==> src/rtl/inst_encoder_if.sv <==
// Handshake and issue bundle between producer, inst_encoder and instruction register.
// The consumer-side signals (halt, inst, inst_valid) share the bundle with the producer side.
interface inst_encoder_if #(
  parameter int unsigned DEPTH = 4
) ();
  localparam int unsigned CW = $clog2(DEPTH) + 1;

  logic          in_valid;
  logic          in_ready;
  logic [2:0]    ALU_Sel;
  logic [7:0]    A;
  logic          halt;
  logic [10:0]   inst;
  logic          inst_valid;
  logic [CW-1:0] count;
  logic [1:0]    state;

  modport master (
    output in_valid, ALU_Sel, A, halt,
    input  in_ready, inst, inst_valid, count, state
  );

  modport slave (
    input  in_valid, ALU_Sel, A, halt,
    output in_ready, inst, inst_valid, count, state
  );
endinterface

==> src/rtl/inst_encoder.sv <==
// Packs {A, ALU_Sel} into 11-bit instruction words, buffers them in a DEPTH-entry FIFO
// and issues one word per cycle to the instruction register unless the consumer halts.
module inst_encoder #(
  parameter int unsigned DEPTH = 4
) (
  input logic           clk,
  input logic           rst,
  inst_encoder_if.slave bus
);
  localparam int unsigned PW = $clog2(DEPTH);
  localparam int unsigned CW = PW + 1;
  localparam int unsigned IW = 11;

  typedef enum logic [1:0] {
    IDLE   = 2'd0,
    RUN    = 2'd1,
    HALTED = 2'd2
  } state_e;

  state_e        state_q, state_d;
  logic [IW-1:0] mem_q [DEPTH];
  logic [PW-1:0] wptr_q, wptr_d;
  logic [PW-1:0] rptr_q, rptr_d;
  logic [CW-1:0] count_q, count_d;
  logic          in_ready_q, in_ready_d;
  logic [IW-1:0] inst_q, inst_d;
  logic          inst_valid_q, inst_valid_d;
  logic          push;
  logic          pop;

  // in_ready comes from a register, so halt never reaches it combinationally.
  always_comb begin
    push = bus.in_valid && in_ready_q;
    pop  = (state_q == RUN) && !bus.halt && (count_q != '0);
  end

  // Next-state for pointers, occupancy, issue register and FSM.
  always_comb begin
    state_d      = state_q;
    wptr_d       = wptr_q;
    rptr_d       = rptr_q;
    count_d      = count_q;
    inst_d       = inst_q;
    inst_valid_d = 1'b0;

    if (push) begin
      wptr_d = wptr_q + PW'(1);
    end
    if (pop) begin
      rptr_d       = rptr_q + PW'(1);
      inst_d       = mem_q[rptr_q];
      inst_valid_d = 1'b1;
    end

    case ({push, pop})
      2'b10:   count_d = count_q + CW'(1);
      2'b01:   count_d = count_q - CW'(1);
      default: count_d = count_q;
    endcase

    in_ready_d = (count_d != CW'(DEPTH));

    if (bus.halt) begin
      state_d = HALTED;
    end else begin
      case (state_q)
        HALTED:  state_d = (count_q != '0) ? RUN : IDLE;
        IDLE:    if (count_q != '0) state_d = RUN;
        RUN:     if ((count_q == CW'(1)) && pop && !push) state_d = IDLE;
        default: state_d = IDLE;
      endcase
    end
  end

  always_ff @(posedge clk) begin
    if (rst) begin
      state_q      <= IDLE;
      wptr_q       <= '0;
      rptr_q       <= '0;
      count_q      <= '0;
      in_ready_q   <= 1'b1;
      inst_q       <= '0;
      inst_valid_q <= 1'b0;
    end else begin
      state_q      <= state_d;
      wptr_q       <= wptr_d;
      rptr_q       <= rptr_d;
      count_q      <= count_d;
      in_ready_q   <= in_ready_d;
      inst_q       <= inst_d;
      inst_valid_q <= inst_valid_d;
    end
  end

  // Storage is unreset; a write during reset lands behind the cleared pointers and is never read.
  always_ff @(posedge clk) begin
    if (push) begin
      mem_q[wptr_q] <= {bus.A, bus.ALU_Sel};
    end
  end

  assign bus.in_ready   = in_ready_q;
  assign bus.inst       = inst_q;
  assign bus.inst_valid = inst_valid_q;
  assign bus.count      = count_q;
  assign bus.state      = state_q;
endmodule

==> src/flat_wrapper.sv <==
// flat-port wrapper written by rule: the top's interface ports become plain ports
module inst_encoder_flat 
#(
  parameter int unsigned DEPTH = 4
)
  (clk, rst, bus_in_valid, bus_ALU_Sel, bus_A, bus_halt, bus_in_ready, bus_inst, bus_inst_valid, bus_count, bus_state);
  inst_encoder_if #(.DEPTH(DEPTH)) bus_i ();
  input logic clk;
  input logic rst;
  input wire logic [$bits(bus_i.in_valid)-1:0] bus_in_valid;
  input wire logic [$bits(bus_i.ALU_Sel)-1:0] bus_ALU_Sel;
  input wire logic [$bits(bus_i.A)-1:0] bus_A;
  input wire logic [$bits(bus_i.halt)-1:0] bus_halt;
  output wire logic [$bits(bus_i.in_ready)-1:0] bus_in_ready;
  output wire logic [$bits(bus_i.inst)-1:0] bus_inst;
  output wire logic [$bits(bus_i.inst_valid)-1:0] bus_inst_valid;
  output wire logic [$bits(bus_i.count)-1:0] bus_count;
  output wire logic [$bits(bus_i.state)-1:0] bus_state;
  assign bus_i.in_valid = bus_in_valid;
  assign bus_i.ALU_Sel = bus_ALU_Sel;
  assign bus_i.A = bus_A;
  assign bus_i.halt = bus_halt;
  assign bus_in_ready = bus_i.in_ready;
  assign bus_inst = bus_i.inst;
  assign bus_inst_valid = bus_i.inst_valid;
  assign bus_count = bus_i.count;
  assign bus_state = bus_i.state;
  inst_encoder #(.DEPTH(DEPTH)) u_core (.clk(clk), .rst(rst), .bus(bus_i));
endmodule
==> config.mk <==
export PLATFORM = asap7
export DESIGN_NAME = inst_encoder_flat
export DESIGN_NICKNAME = d
export VERILOG_FILES = /design/src/rtl/inst_encoder_if.sv /design/src/rtl/inst_encoder.sv /design/src/flat_wrapper.sv
export SDC_FILE = /design/constraint.sdc
export NUM_CORES = 1
export LEC_CHECK = 0
export BUFFER_PORTS_ARGS = -buffer_cell BUFx4_ASAP7_75t_R
export CAP_MARGIN = 0
export CORE_AREA = 0.8 0.8 12.2 12.4
export CORNER = BC
export DETAILED_ROUTE_END_ITERATION = 8
export DIE_AREA = 0 0 13 13.2
export PLACE_DENSITY_LB_ADDON = 0.2
export SLEW_MARGIN = 40
export SYNTH_ARGS = -nofsm -noshare
export SYNTH_HDL_FRONTEND = slang
export SYNTH_SLANG_ARGS = --single-unit
==> constraint.sdc <==
# times in ps, capacitances in fF
create_clock -name clk -period 450 [get_ports clk]
set_clock_uncertainty 5 [all_clocks]
set_input_delay 90 -clock clk [delete_from_list [all_inputs] [get_ports clk]]
set_output_delay 90 -clock clk [all_outputs]
set_load 1 [all_outputs]
==> asap7_excerpts/config.mk <==
# Some lines of asap7/config.mk
# A value set with ?= is a default, which the design's own settings replace.
export DONT_USE_CELLS          = *x1p*_ASAP7* *xp*_ASAP7*
export DONT_USE_CELLS          += SDF* ICG*
export MIN_ROUTING_LAYER       ?= M2
export MIN_CLK_ROUTING_LAYER   ?= M4
export MAX_ROUTING_LAYER       ?= M7
==> asap7_excerpts/tech.lef <==
# Some lines of asap7/lef/asap7_tech_1x_201209.lef
LAYER M1
  TYPE ROUTING ;
  DIRECTION VERTICAL ;
  PITCH 0.036 ;
  WIDTH 0.018 ;
END M1
LAYER M2
  TYPE ROUTING ;
  DIRECTION HORIZONTAL ;
  WIDTH 0.018 ;
  PITCH 0.045 0.036 ;
END M2
LAYER M3
  TYPE ROUTING ;
  DIRECTION VERTICAL ;
  PITCH 0.036 ;
  WIDTH 0.018 ;
END M3
LAYER M4
  TYPE ROUTING ;
  DIRECTION HORIZONTAL ;
  PITCH 0.048 ;
  WIDTH 0.024 ;
END M4
LAYER M5
  TYPE ROUTING ;
  DIRECTION VERTICAL ;
  PITCH 0.048 ;
  WIDTH 0.024 ;
END M5
LAYER M6
  TYPE ROUTING ;
  DIRECTION HORIZONTAL ;
  PITCH 0.064 ;
  WIDTH 0.032 ;
END M6
LAYER M7
  TYPE ROUTING ;
  DIRECTION VERTICAL ;
  PITCH 0.064 ;
  WIDTH 0.032 ;
  TYPE ROUTING ;
  DIRECTION VERTICAL ;
END M7
# Some lines of asap7/lef/asap7sc7p5t_28_R_1x_220121a.lef
SITE asap7sc7p5t
  CLASS CORE ;
  SIZE 0.054 BY 0.270 ;
END asap7sc7p5t
==> asap7_excerpts/setRC.tcl <==
# Some lines of asap7/setRC.tcl
# Resistance in kohm and capacitance in fF, per um of wire. Final timing uses extracted values instead.
set_layer_rc -layer M2 -resistance 4.62311E-02 -capacitance 1.84542E-01
set_layer_rc -layer M3 -resistance 3.63251E-02 -capacitance 1.53955E-01
set_layer_rc -layer M4 -resistance 2.03083E-02 -capacitance 1.89434E-01
set_layer_rc -layer M5 -resistance 1.93005E-02 -capacitance 1.71593E-01
set_layer_rc -layer M6 -resistance 1.18619E-02 -capacitance 1.76146E-01
set_layer_rc -layer M7 -resistance 1.25311E-02 -capacitance 1.47030E-01
set_wire_rc -signal -resistance 3.23151E-02 -capacitance 1.73323E-01
set_wire_rc -clock -resistance 5.13971E-02 -capacitance 1.44549E-01
==> asap7_excerpts/cells.lib <==
/* Excerpt of the cell library that the flow read, with its values unchanged. Cells: for some kinds
   of gate, the type with the most total area after synthesis of run 1. Some cells of the worst
   setup path after layout of run 1 are included. Delay tables are given for some arcs of that path,
   cut to the rows and columns near its slews and loads. All files have the units and conditions of
   the first. Other cells, attributes and tables are omitted. */
/* asap7/lib/NLDM/asap7sc7p5t_INVBUF_RVT_FF_nldm_220122.lib.gz */
library (asap7sc7p5t_INVBUF_RVT_FF_nldm_211120) {
  delay_model : table_lookup;
  capacitive_load_unit (1,ff);
  leakage_power_unit : "1pW";
  time_unit : "1ps";
  voltage_unit : "1V";
  nom_temperature : 0;
  nom_voltage : 0.77;
  operating_conditions (PVT_0P77V_0C) {
    process : 1;
    temperature : 0;
    voltage : 0.77;
  }
  lu_table_template (delay_template_7x7_x1) {
    variable_1 : input_net_transition;
    variable_2 : total_output_net_capacitance;
  }
  cell (BUFx4_ASAP7_75t_R) {
    area : 0.10206;
    pin (Y) {
      direction : output;
      function : "A";
      timing () {
        related_pin : "A";
        timing_sense : positive_unate;
        timing_type : combinational;
        cell_fall (delay_template_7x7_x1) {
          index_1 ("10, 20, 40");
          index_2 ("2.88, 5.76, 11.52");
          values ( \
            "20.4529, 23.065, 27.3391", \
            "23.9217, 26.5185, 30.7907", \
            "30.1347, 32.7855, 37.0947" \
          );
        }
      }
    }
    pin (A) {
      direction : input;
      capacitance : 0.581966;
      rise_capacitance : 0.581966;
      fall_capacitance : 0.581489;
    }
  }
  cell (INVx1_ASAP7_75t_R) {
    area : 0.04374;
    leakage_power () {
      value : 32.6162;
    }
    pin (Y) {
      direction : output;
      function : "!A";
      timing () {
        related_pin : "A";
        timing_sense : negative_unate;
        timing_type : combinational;
        cell_fall (delay_template_7x7_x1) {
          index_1 ("40, 80");
          index_2 ("1.44, 2.88, 5.76");
          values ( \
            "13.0167, 18.6943, 27.2499", \
            "16.525, 24.021, 35.6269" \
          );
        }
      }
    }
    pin (A) {
      direction : input;
      capacitance : 0.683716;
      rise_capacitance : 0.683678;
      fall_capacitance : 0.683716;
    }
  }
}
/* asap7/lib/NLDM/asap7sc7p5t_OA_RVT_FF_nldm_211120.lib.gz */
library (asap7sc7p5t_OA_RVT_FF_nldm_211120) {
  cell (OA211x2_ASAP7_75t_R) {
    area : 0.11664;
    leakage_power () {
      value : 109.87;
    }
    pin (Y) {
      direction : output;
      function : "(A1 * B * C) + (A2 * B * C)";
    }
    pin (A1) {
      direction : input;
      capacitance : 0.541166;
      rise_capacitance : 0.536639;
      fall_capacitance : 0.541166;
    }
    pin (A2) {
      direction : input;
      capacitance : 0.570419;
      rise_capacitance : 0.570067;
      fall_capacitance : 0.570419;
    }
    pin (B) {
      direction : input;
      capacitance : 0.437017;
      rise_capacitance : 0.437017;
      fall_capacitance : 0.430291;
    }
    pin (C) {
      direction : input;
      capacitance : 0.447261;
      rise_capacitance : 0.447261;
      fall_capacitance : 0.439142;
    }
  }
}
/* asap7/lib/NLDM/asap7sc7p5t_SIMPLE_RVT_FF_nldm_211120.lib.gz */
library (asap7sc7p5t_SIMPLE_RVT_FF_nldm_250407) {
  cell (NAND2x1_ASAP7_75t_R) {
    area : 0.08748;
    cell_leakage_power : 73.0228;
    leakage_power () {
      value : 73.0228;
    }
    pin (Y) {
      direction : output;
      function : "(!A) + (!B)";
    }
    pin (A) {
      direction : input;
      capacitance : 1.07898;
      rise_capacitance : 1.07898;
      fall_capacitance : 1.04531;
    }
    pin (B) {
      direction : input;
      capacitance : 1.08055;
      rise_capacitance : 1.07894;
      fall_capacitance : 1.08055;
    }
  }
  cell (OR3x1_ASAP7_75t_R) {
    area : 0.08748;
    cell_leakage_power : 72.8067;
    leakage_power () {
      value : 72.8067;
    }
    pin (Y) {
      direction : output;
      function : "(A) + (B) + (C)";
    }
    pin (A) {
      direction : input;
      capacitance : 0.653695;
      rise_capacitance : 0.653695;
      fall_capacitance : 0.652467;
    }
    pin (B) {
      direction : input;
      capacitance : 0.613187;
      rise_capacitance : 0.60146;
      fall_capacitance : 0.613187;
    }
    pin (C) {
      direction : input;
      capacitance : 0.646268;
      rise_capacitance : 0.633163;
      fall_capacitance : 0.646268;
    }
  }
}
/* asap7/lib/NLDM/asap7sc7p5t_SEQ_RVT_FF_nldm_220123.lib */
library (asap7sc7p5t_SEQ_RVT_FF_nldm_220123) {
  lu_table_template (delay_template_7x7) {
    variable_1 : input_net_transition;
    variable_2 : total_output_net_capacitance;
  }
  cell (DFFHQNx1_ASAP7_75t_R) {
    area : 0.2916;
    leakage_power () {
      value : 150.698;
    }
    pin (QN) {
      direction : output;
      function : "IQN";
      timing () {
        related_pin : "CLK";
        timing_sense : non_unate;
        timing_type : rising_edge;
        cell_rise (delay_template_7x7) {
          index_1 ("10, 20, 40");
          index_2 ("5.76, 11.52");
          values ( \
            "53.2093, 69.1807", \
            "55.7888, 71.7458", \
            "59.4977, 75.4545" \
          );
        }
      }
    }
    pin (CLK) {
      direction : input;
      capacitance : 0.52201;
      rise_capacitance : 0.517449;
      fall_capacitance : 0.52201;
    }
    pin (D) {
      direction : input;
      capacitance : 0.62135;
      rise_capacitance : 0.62135;
      fall_capacitance : 0.619256;
    }
    ff (IQN,IQNN) {
      clocked_on : "CLK";
      next_state : "!D";
    }
  }
}
# Yosys cells after proc, flatten, opt, wreduce, memory -nomap -nowiden
# Memories as Yosys holds them, arrays and structs flattened. A register that Yosys moved wholly into a read port is not among the register bits.
# Index checks and enable logic that the tools add are counted.
word_totals:
  ff_bits: 11
  ram_bits: 44
  in_bits: 15
  wordCells: 43
  memories: 1
mem_list:
  columns: ["memory", "words", "word_bits", "rd", "rd_ports_with_merged_regs", "wr", "line", "rtl"]
  rows:
  - ["u_core.mem_q", 4, 11, 1, 1, 1, "inst_encoder.sv:21", "logic [IW-1:0] mem_q [DEPTH];"]
op_classes:
  n_addsub: 4
  n_eq_ne: 10
  n_mux: 9
  reduce_logical: 12
ops:
  columns: ["operator", "n"]
  rows:
  - ["2-bit 2-to-1 mux", 3]
  - ["3-bit inequality test, second input constant", 2]
  - ["2-bit case mux with 3 select lines", 1]
  - ["3-bit case mux with 2 select lines", 1]
  - ["1-bit logical AND", 5]
  - ["2-bit by 1-bit adder with 2-bit output, second input constant", 2]
  - ["2-bit by 1-bit equality test with 1-bit output, second input constant", 2]
  - ["2-bit equality test, second input constant", 2]
  - ["1-bit 2-to-1 mux", 4]
  - ["2-bit AND reduction", 2]
  - ["3-bit by 1-bit adder with 3-bit output, second input constant", 1]
  - ["3-bit by 1-bit equality test with 1-bit output, second input constant", 1]
  - ["3-bit by 2-bit inequality test with 1-bit output, second input constant", 1]
  - ["3-bit nonzero test", 1]
  - ["3-bit by 1-bit subtractor with 3-bit output, second input constant", 1]
  - ["1-bit logical NOT", 2]
  - ["2-bit logical NOT", 1]
  - ["2-bit by 1-bit inequality test with 1-bit output, second input constant", 1]
  - ["2-bit inequality test, second input constant", 1]
  - ["2-bit OR reduction", 1]

# Longest topological paths before layout
# Gate-level depths: netlist of run 1.
logic_depth:
  word_depth: 8
  ltp_mapped: 6
  mapped_depth_nobuf: 4

# Worst setup path before layout of run 1
# No wires, ideal clock.
synth_timing:
  path_type: "in2reg"
  start: "in bus_in_valid"
  end: "mem u_core.mem_q[3][2]"
  arrival_time_ps: 197.5
  path_slack_ps: 232.4
  stages: 5
  path_buffers: 1
  cell_sequence: "INVx1 -> OR4x1 -> BUFx2 -> NAND2x1 -> OA21x2"
synth_via:
  elab_chain_len: 3
synth_lines:
  columns: ["element", "line", "rtl"]
  rows:
  - ["start: declaration", "flat_wrapper.sv:10", "input wire logic [$bits(bus_i.in_valid)-1:0] bus_in_valid;"]
  - ["1-bit logical AND", "inst_encoder.sv:33", "push = bus.in_valid && in_ready_q;"]
  - ["1-bit 2-to-1 mux", "inst_encoder.sv:97", "if (push) begin"]
  - ["1-bit 2-to-1 mux (implied by the code)", "inst_encoder.sv:98", "mem_q[wptr_q] <= {bus.A, bus.ALU_Sel};"]
  - ["end: declaration", "inst_encoder.sv:21", null]
# Every way passes these cells.

# Worst setup path in the final report of run 1
layout_timing:
  start: "reg u_core.count_q[0] (netlist: u_core.bus.count[0])"
  end: "out bus_count[0]"
layout_lines:
  columns: ["element", "line", "rtl"]
  rows:
  - ["start: declaration", "inst_encoder.sv:24", "logic [CW-1:0] count_q, count_d;"]
  - ["start signal: assignment", "inst_encoder.sv:88", "count_q <= count_d;"]
  - ["end: declaration", "flat_wrapper.sv:17", "output wire logic [$bits(bus_i.count)-1:0] bus_count;"]
# No word-level cell between the ends.

# Cells and area after synthesis of run 1, for the excerpt's cell types
synth_cells_by_type:
  columns: ["cell_type", "n", "total_area_um2"]
  rows:
  - ["DFFHQNx1", 66, 19.246]
  - ["NAND2x1", 56, 4.899]
  - ["OA211x2", 34, 3.966]
  - ["INVx1", 47, 2.056]
  - ["OR3x1", 18, 1.575]
  - ["types not in the excerpt (21)", 127, 12.349]
  - ["all cells", 348, 44.090]

# Worst setup path after layout of run 1, arc by arc
# Loads are pin plus wire capacitance. Wire resistance can move a delay away from a plain table lookup.
layout_path_start:
  path_type: "reg2out"
  launch_clk_at_ps: 46.0
layout_arcs:
  columns: ["cell_type", "arc", "edge_in_out", "wire_delay_in_ps", "input_slew_ps", "fanout", "output_load_fF", "arc_delay_ps", "out_arrival_ps"]
  rows:
  - ["DFFHQNx1", "CLK -> QN", "rise -> rise", 0.0, 16.3, 11, 9.21, 63.5, 109.4]
  - ["INVx1", "A -> Y", "rise -> fall", 1.6, 64.9, 5, 3.81, 25.2, 136.2]
  - ["BUFx4", "A -> Y", "fall -> fall", 0.3, 34.1, 1, 1.16, 26.7, 163.2]
layout_capture:
  arrival_time_ps: 163.3
  required_time_ps: 355.0
  path_slack_ps: 191.7

==> flow_metrics.tcl, run 1 <==
set metrics [dict create \
    initial_core_util_pct 34.3 \
    highest-signal-layer "M5" \
    io_buffers 32 \
    finalCriticalPeriod_ps 258 \
    crit_chain "INVx1 > BUFx4" \
    cts_sinks 66 \
    routabilityCongestion 0.501 \
    hold_buffers 0 \
    critPathKind "reg2out" \
    dieArea_um2 172 \
    ys_ff_latch 66 \
    drt_iter0_markers 50 \
    syn2layout_area_growth_pct 13.2 \
    syn_area_um2 44.1 \
    synth.yosys.seq_area_share_pct 43.7 \
    avgSynthCellArea_um2 0.127 \
    cts_tree "done" \
    dpl.hpwl_um 516 \
    vias 2925 \
    diodes 0 \
    power_per_cell_area_nw_per_um2 13900 \
    hp-class "reg2reg" \
    grt_pass1_wl_um 1290 \
    cts_resized 0 \
    path_clk_slew_ps 16 \
    cpPeakStageDelay_ps 63 \
    ctsHtreeMaxLevel 3 \
    routed_wl_um 794 \
    outcome "finished, final reports clean" \
    nFillCells 656 \
    finalSetupTns_ps 0 \
    wl_m3_um 345 \
    synth_nets 363 \
    rsz0062_at_grt "no" \
    core_area_um2 129 \
    grt_overflow 0 \
    path_buf_inv 2 \
    peakVddDrop_mv 2.47 \
    crit_required_ps 355 \
    setup_viol 0 \
    finalCritPeriodShare_pct 57.4 \
    routed-wl-m4_um 44 \
    grtUsageTotal_pct 6.07 \
    cp_max_fo 11 \
    pin_count 33 \
    die_x_um 13 \
    maxCapViolations 0 \
    max_freq_mhz 3870 \
    yosysWarnings 1 \
    drive_above_1_share_pct 34.8 \
    slew_headroom_pct 48.9 \
    start_kind "register" \
    ant_nets 0 \
    p_leak_nw 30.8 \
    insertion_delay_ps 46 \
    cts_made_buffers 9 \
    clockBufferDepth 2 \
    drc 0 \
    die_h_um 13.2 \
    ys_types 26 \
    root_buffer "BUFx4" \
    final_max_slew_viol_count 0 \
    avgViaCountPerCell 6.39 \
    fin_ws_ps 192 \
    grt_max_degree 32 \
    cp_top_family "flip-flops" \
    final_nets 384 \
    cts_setup_buffers 0 \
    tightest_slew_ps 163 \
    grt_pass1_vias 2651 \
    m2Wirelength_um 378 \
    cp_slowest_cell "DFFHQNx1" \
    hold_viol_final 0 \
    cp-end-kind "primary output" \
    place_ws_ps 174 \
    rows 42 \
    cp_data_arrival_time_ps 163 \
    netlist_instances 348 \
    dr.pass1.iters 3 \
    route.detailed.wl_per_inst_um 1.73 \
]
worst register-to-register path, stage delays in order, from the launching register on:
cell      delay (ps)
DFFHQNx1         103
INVx1             43
OA211x2           44
OR3x1             22
OA211x2           26
power breakdown:
group,switching (mW),internal [mW]
combinational,0.0606,0.102
clock,0.0767,0.0989
sequential,0.0430,0.312
total,0.180,0.513
cells in the final DEF (no fill, tap or decap), types with 2 or more instances in the layout:
cell      synthesis  final
AO21x1           13     13
AOI21x1           2      2
XNOR2x2           3      3
BUFx4f            1      3
DFFHQNx1         66     66
OR4x1             9      9
AND5x1            2      2
BUFx4             0     41
NAND2x1          56     56
OAI21x1           2      2
BUFx12            0      2
OR3x1            18     18
OR5x1             2      2
AO32x1            2      2
OA21x2           34     34
BUFx2            20      2
NOR2x1           13     13
AND3x1            6      6
AND2x2            7      7
OA211x2          34     34
INVx1            47     47
AND4x1            4      4
stage by stage:
stage | utilization, % | cells | hold WS (ps) | instance area, um2 | total power, mW
global route | 38.8 | 458 | 41.0 | 49.9 | 0.716
finish | 38.8 | 458 | 40.2 | 49.9 | 0.693
global placement | 37.3 | 442 | 39.9 | 48.0 | 0.525
floorplan | - | 348 | 39.1 | 44.1 | 0.507
detailed placement | 37.3 | 442 | 39.8 | 48.0 | 0.526
CTS | 38.8 | 458 | 40.4 | 49.9 | 0.697
state kept, by name (all words and copies together) (netlist names):
signal	count
u_core.wptr_q	2
u_core.bus.count	3
u_core.bus.inst_valid	1
u_core.rptr_q	2
u_core.mem_q	44
u_core.bus.inst	11
u_core.bus.in_ready	1
u_core.bus.state	2
cell families after synthesis:
family / synth area share (%)
AO/OA/AOI/OAI: 21.0
buffers and inverters: 8.90
XOR/XNOR: 1.09
flip-flops: 43.7
AND/OR/NAND/NOR: 25.3
final timing paths:
check / from / end / slack, ps / depth (start not counted)
max: u_core.bus.count[0] / bus_count[0] / 192 / 2
min: u_core.mem_q[3][0] / u_core.mem_q[3][0] / 40 / 2
max reg2reg: u_core.rptr_q[0] / u_core.bus.inst[9] / 205 / 4
min reg2reg: u_core.mem_q[3][0] / u_core.mem_q[3][0] / 40 / 2
metal layers:
layer	global-route usage [%]	vias to the layer above
M3	10.7	93
M5	2.70	0
M4	1.87	29
M1	-	1211
M6	0	0
M7	0	-
M2	14.8	1592
cell usage after synthesis, drive strengths merged:
cell,count,area [um2]
XNOR2,3,0.481
OA211,34,3.97
BUF,23,1.87
NOR2,13,1.14
NAND3,1,0.160
OAI21,2,0.233
OR3,19,1.68
DFFHQN,66,19.2
OA21,34,3.47
AO32,2,0.233
OR2,1,0.0875
AND3,6,0.525
AO21,13,1.14
NAND2,56,4.90
AND4,4,0.408
INV,47,2.06
OR4,10,1.04
NOR3,1,0.160
AOI21,2,0.233
OR5,2,0.233
AND5,2,0.233
AND2,7,0.612
final cells by class:
type / instances / area, um2 / area share [%]
repair buffers: 33 / 3.35 / 6.72
clock buffers: 16 / 1.88 / 3.77
multi-input cells: 212 / 20.9 / 41.9
flip-flops and latches: 66 / 19.2 / 38.6
inverters: 47 / 2.06 / 4.12
well taps: 84 / 2.45 / 4.91
Power figures use the tool's default switching activity.
==> run 2, diff against run 1 <==
clock period = 270 ps   (was 450 ps; I/O delays follow)
==> flow_metrics.tcl, run 2 (synthesis results as in run 1) <==
set metrics [dict create \
    highest-signal-layer "M5" \
    max_freq_mhz 4580 \
    drive_above_1_share_pct 35.8 \
    grtUsageTotal_pct 5.85 \
    switching_share_pct 26.3 \
    diodes 0 \
    ctsHtreeMaxLevel 3 \
    final_max_slew_viol_count 0 \
    hp-class "in2reg" \
    reg2reg_depth 4 \
    cts_tree "done" \
    vias 2942 \
    nFillCells 647 \
    switchingPower_mw 0.301 \
    whs_path_depth 2 \
    drc 0 \
    grt_max_degree 28 \
    cts_setup_buffers 0 \
    cp_data_arrival_time_ps 159 \
    routed_wl_um 788 \
    io_buffers 32 \
    m2Wirelength_um 368 \
    outcome "finished, final reports clean" \
    layout_common_cells "DFFHQNx1 (66), NAND2x1 (56), INVx1 (47), BUFx4 (41)" \
    dp.cells 448 \
    power_per_cell_area_nw_per_um2 22700 \
    hold_viol_final 0 \
    cts_made_buffers 9 \
    die_x_um 13 \
    clockBufferDepth 2 \
    initial_core_util_pct 34.3 \
    insertion_delay_ps 46 \
    routed-wl-m4_um 55 \
    hold_buffers 0 \
    regMostFlops "u_core.mem_q" \
    final_common_cell "DFFHQNx1" \
    cts_resized 0 \
    root_buffer "BUFx4" \
    hold_slack_ps 22.5 \
    path_clk_slew_ps 17 \
    dpl.hpwl_um 514 \
    routabilityCongestion 0.507 \
    grt_overflow 0 \
    peakVddDrop_mv 4.89 \
    finalCriticalPeriod_ps 218 \
    crit_required_ps 211 \
    cp_max_fo 11 \
    final_util_pct 39.2 \
    final_nets 390 \
    p_int_mw 0.844 \
    slew_headroom_pct 71.5 \
    tightest_slew_ps 91.2 \
    cts_sinks 66 \
    core_area_um2 129 \
    pin_count 33 \
    dr.pass1.iters 4 \
    maxCapViolations 0 \
    largest_reg_flops 44 \
    start_kind "register" \
    finalCritPeriodShare_pct 80.9 \
    power_frac_comb_pct 23.8 \
    ant_nets 0 \
    power_frac_seq_pct 51.6 \
    cp-end-kind "primary output" \
    avgViaCountPerCell 6.34 \
    drt_iter0_markers 39 \
    fin_cells 464 \
    wl_m3_um 339 \
    route.detailed.wl_per_inst_um 1.70 \
    die_h_um 13.2 \
    finalSetupTns_ps 0 \
    rsz0062_at_grt "no" \
    p_leak_nw 31.4 \
    rows 42 \
    syn2layout_area_growth_pct 14.2 \
    grt_pass1_vias 2628 \
    pwr-share-clk_pct 24.6 \
    dieArea_um2 172 \
    setup_viol 0 \
    critPathKind "reg2out" \
    grt_pass1_wl_um 1260 \
]
==> run 2: changes by cell type in the layout (fill, tap and decap cells not counted), sizes merged <==
cell and delta:
BUF +6
==> run 2: power by group through the flow <==
stage               logic, mW  registers, mW  clock network, mW
global placement        0.271          0.604                  0
finish                  0.272          0.591              0.282
global route            0.287          0.596              0.299
floorplan               0.249          0.596                  0
CTS                     0.273          0.591              0.288
detailed placement      0.272          0.604                  0
==> run 2: final cells by class <==
| cell class | count | area (um2) | share of cell area (%) |
|---|---|---|---|
| multi-input combinational | 212 | 20.9 | 41.5 |
| sequential | 66 | 19.2 | 38.2 |
| timing repair buffer | 39 | 3.88 | 7.70 |
| tap | 84 | 2.45 | 4.86 |
| inverter | 47 | 2.06 | 4.08 |
| clock buffer | 16 | 1.81 | 3.59 |
==> run 2: path summary, 6_finish.rpt <==
| kind | from | to | slack [ps] |
|---|---|---|---|
| setup reg to reg | u_core.bus.count[0] | u_core.rptr_q[0] | 59 |
| hold reg to reg | u_core.mem_q[2][8] | u_core.mem_q[2][8] | 40 |
| hold / removal | bus_A[5] | u_core.mem_q[0][8] | 22 |
| setup / recovery | u_core.bus.count[0] | bus_count[0] | 52 |
==> run 2: routing by layer <==
metal	track usage (%)	vias to the layer above
M7	0	-
M6	0	0
M5	2.62	0
M4	1.75	28
M3	9.88	129
M2	14.8	1562
M1	-	1223
==> run 2: metrics by stage <==
step	worst slack, ps	instance area (um2)	total power, mW
finish	51.5	50.4	1.14
CTS	50.6	50.4	1.15
detailed placement	58.8	48.6	0.876
floorplan	86.2	44.1	0.844
global placement	58.9	48.6	0.875
global route	45.7	50.4	1.18
==> run 2: critical path, stage by stage (launching register included) <==
cell and delay (ps):
DFFHQNx1 63, INVx1 24, BUFx4 26
==> run 3, diff against run 2 <==
ABC_AREA = 1   (was not set)
CORE_AREA = 0.8 0.8 12.3 12.5   (was 0.8 0.8 12.2 12.4)
DIE_AREA = 0 0 13.1 13.3   (was 0 0 13 13.2)
clock period = 224 ps   (was 270 ps; I/O delays follow)
==> flow_metrics.tcl, run 3 <==
set metrics [dict create \
    outcome "finished, final reports clean" \
    m2_usage_pct 14.6 \
    maxCapViolations 0 \
    cp_slowest_cell "DFFHQNx1" \
    path_clk_slew_ps 16 \
    routed_wl_um 777 \
    ys_ff_latch 66 \
    tightest_slew_ps 96.8 \
    grtUsageTotal_pct 5.91 \
    power_per_cell_area_nw_per_um2 25700 \
    cp_data_arrival_time_ps 146 \
    path_depth 2 \
    grt_max_degree 26 \
    synth-xor-area-share_pct 0.355 \
    synth-compound-area-share_pct 25.5 \
    synth_nets 363 \
    regArea_um2 19.2 \
    finalCritPeriodShare_pct 87.4 \
    finalCriticalPeriod_ps 196 \
    ff2ff_setup_slack_ps 38 \
    core_area_um2 133 \
    cts_resized 0 \
    grt_pass1_wl_um 1280 \
    routabilityCongestion 0.520 \
    netlist_instances 348 \
    worstReg2RegStart "u_core.bus.state[0]" \
    dr.pass1.iters 2 \
    cp_max_fo 5 \
    crit_path_start "u_core.bus.count[1]" \
    dpl.hpwl_um 542 \
    start_kind "register" \
    grt.busiest_layer "M2" \
    hold_viol_final 0 \
    drt_iter0_markers 74 \
    route.detailed.wl_per_inst_um 1.64 \
    rows 43 \
    reg2reg_depth 6 \
    cp_top_family "flip-flops" \
    synth_top_area_cell "DFFHQNx1" \
    cts_setup_buffers 0 \
    max_freq_mhz 5110 \
    peakVddDrop_mv 5.74 \
    place_ws_ps 34.7 \
    rsz0062_at_grt "no" \
    multi_input_comb_area_um2 22.2 \
    postSynth.asyncResetShare_pct 0 \
    hp-class "in2reg" \
    reg2reg_to "u_core.bus.inst[3]" \
    crit_required_ps 174 \
    wl_m3_um 348 \
    ctsHtreeMaxLevel 3 \
    finalSetupTns_ps 0 \
    yosysMostFrequentCell "DFFHQNx1" \
    synth.yosys.seq_area_share_pct 42.6 \
    post_dp_cell_area_um2 50.4 \
    layout_common_cells "DFFHQNx1 (66), OA21x2 (48), NAND2x1 (47), AO21x1 (47), BUFx4 (41)" \
    diodes 0 \
    synthSimpleGateAreaFrac_pct 23.4 \
    hold_buffers 0 \
    yosysWarnings 1 \
    slew_headroom_pct 69.8 \
    ant_nets 0 \
    path_buf_inv 2 \
    cp-end-kind "primary output" \
    ys_types 29 \
    grt_use_m4_pct 1.64 \
    dieArea_um2 174 \
    clockBufferDepth 2 \
    avgSynthCellArea_um2 0.130 \
    final_common_cell "DFFHQNx1" \
    grt_pass1_vias 2616 \
    avgViaCountPerCell 5.95 \
    die_x_um 13.1 \
    synth.area.top_cells "DFFHQNx1 (43%), OA21x2 (11%), AO21x1 (9.1%)" \
    yosysTopAreaCellShare_pct 42.6 \
    syn2layout_area_growth_pct 16.1 \
    final_util_pct 39.4 \
    regMostFlops "u_core.mem_q" \
    synth_fa_ha_area_share_pct 0 \
    m2Wirelength_um 360 \
    initial_core_util_pct 34.0 \
    drc 0 \
    io_buffers 32 \
    final_max_slew_viol_count 0 \
    insertion_delay_ps 47 \
    pin_count 33 \
    use_m3_pct 10.2 \
    crit_end "bus_count[1]" \
    drive_above_1_share_pct 35.7 \
    fin_ws_ps 28.2 \
    stdcell_area_um2 52.4 \
    syn_area_um2 45.1 \
    nFillCells 639 \
    routed-wl-m4_um 41 \
    cts_sinks 66 \
    cts_tree "done" \
    cpPeakStageDelay_ps 58 \
    setup_viol 0 \
    root_buffer "BUFx4" \
    p_leak_nw 32.4 \
    largest_reg_flops 44 \
    crit_chain "INVx1 > BUFx4" \
    ys.flop_type "DFFHQNx1" \
    critPathKind "reg2out" \
    grt_overflow 0 \
    cts_made_buffers 9 \
    netlist_top_cells_count "DFFHQNx1 (66), OA21x2 (48), AO21x1 (47), NAND2x1 (47)" \
    vias 2825 \
    synth_comb_area_leader "compound AO/OA/AOI/OAI gates" \
    final_nets 399 \
    die_h_um 13.3 \
]
[run 3: cell types whose count changed in the layout (fill, tap and decap cells not counted), sizes merged, moves of 7 or more]
cell,change
AO21,+34
OA211,-34
NOR2,+20
OR3,-18
OA21,+14
AOI21,+11
INV,-8
OR4,-7
[run 3: area by class of cell]
type | instances | area share, %
clock buffers | 14 | 3.53
clock inverters | 2 | 0.334
flip-flops and latches | 66 | 36.7
well taps | 86 | 4.79
repair buffers | 44 | 8.68
inverters | 37 | 3.48
multi-input cells | 226 | 42.5
[run 3: how the worst min path moves through the flow]
stage                                   from                  end  slack, ps  cells after the start
after floorplan                     bus_halt  u_core.bus.state[0]         35                      1
after global placement    u_core.mem_q[3][1]   u_core.mem_q[3][1]         39                      2
after detailed placement  u_core.mem_q[2][0]   u_core.mem_q[2][0]         39                      2
after CTS                           bus_halt  u_core.bus.state[0]          4                      2
after global routing                bus_halt  u_core.bus.state[0]          3                      2
final                               bus_halt  u_core.bus.state[0]          5                      2
[run 3: kinds of logic after synthesis]
kind of cell / count (synthesis)
and+or+nand+nor: 110
AOI/OAI and AO/OA: 115
xor gates and xnor gates: 1
buffers and inverters: 56
DFF: 66
[run 3: where the power goes]
part / switching (mW) / internal, mW / leakage (nW)
clock network: 0.168 / 0.213 / 1.67
logic: 0.130 / 0.186 / 20.8
registers: 0.0610 / 0.589 / 9.99
total: 0.360 / 0.987 / 32.4
[run 3: per-stage QoR]
stage	power (mW)	hold WS [ps]	instances
floorplan	0.938	35.1	348
global placement	0.982	38.9	459
detailed placement	0.982	38.9	459
CTS	1.36	4.00	475
global route	1.39	3.44	475
finish	1.35	5.15	475
[run 3: routing by layer]
metal  share of wire, %  vias to the layer above
M1                    -                     1196
M2                   46                     1509
M3                   45                       92
M4                  5.3                       28
M5                  3.3                        0
M6                    0                        0
M7                    0                        -
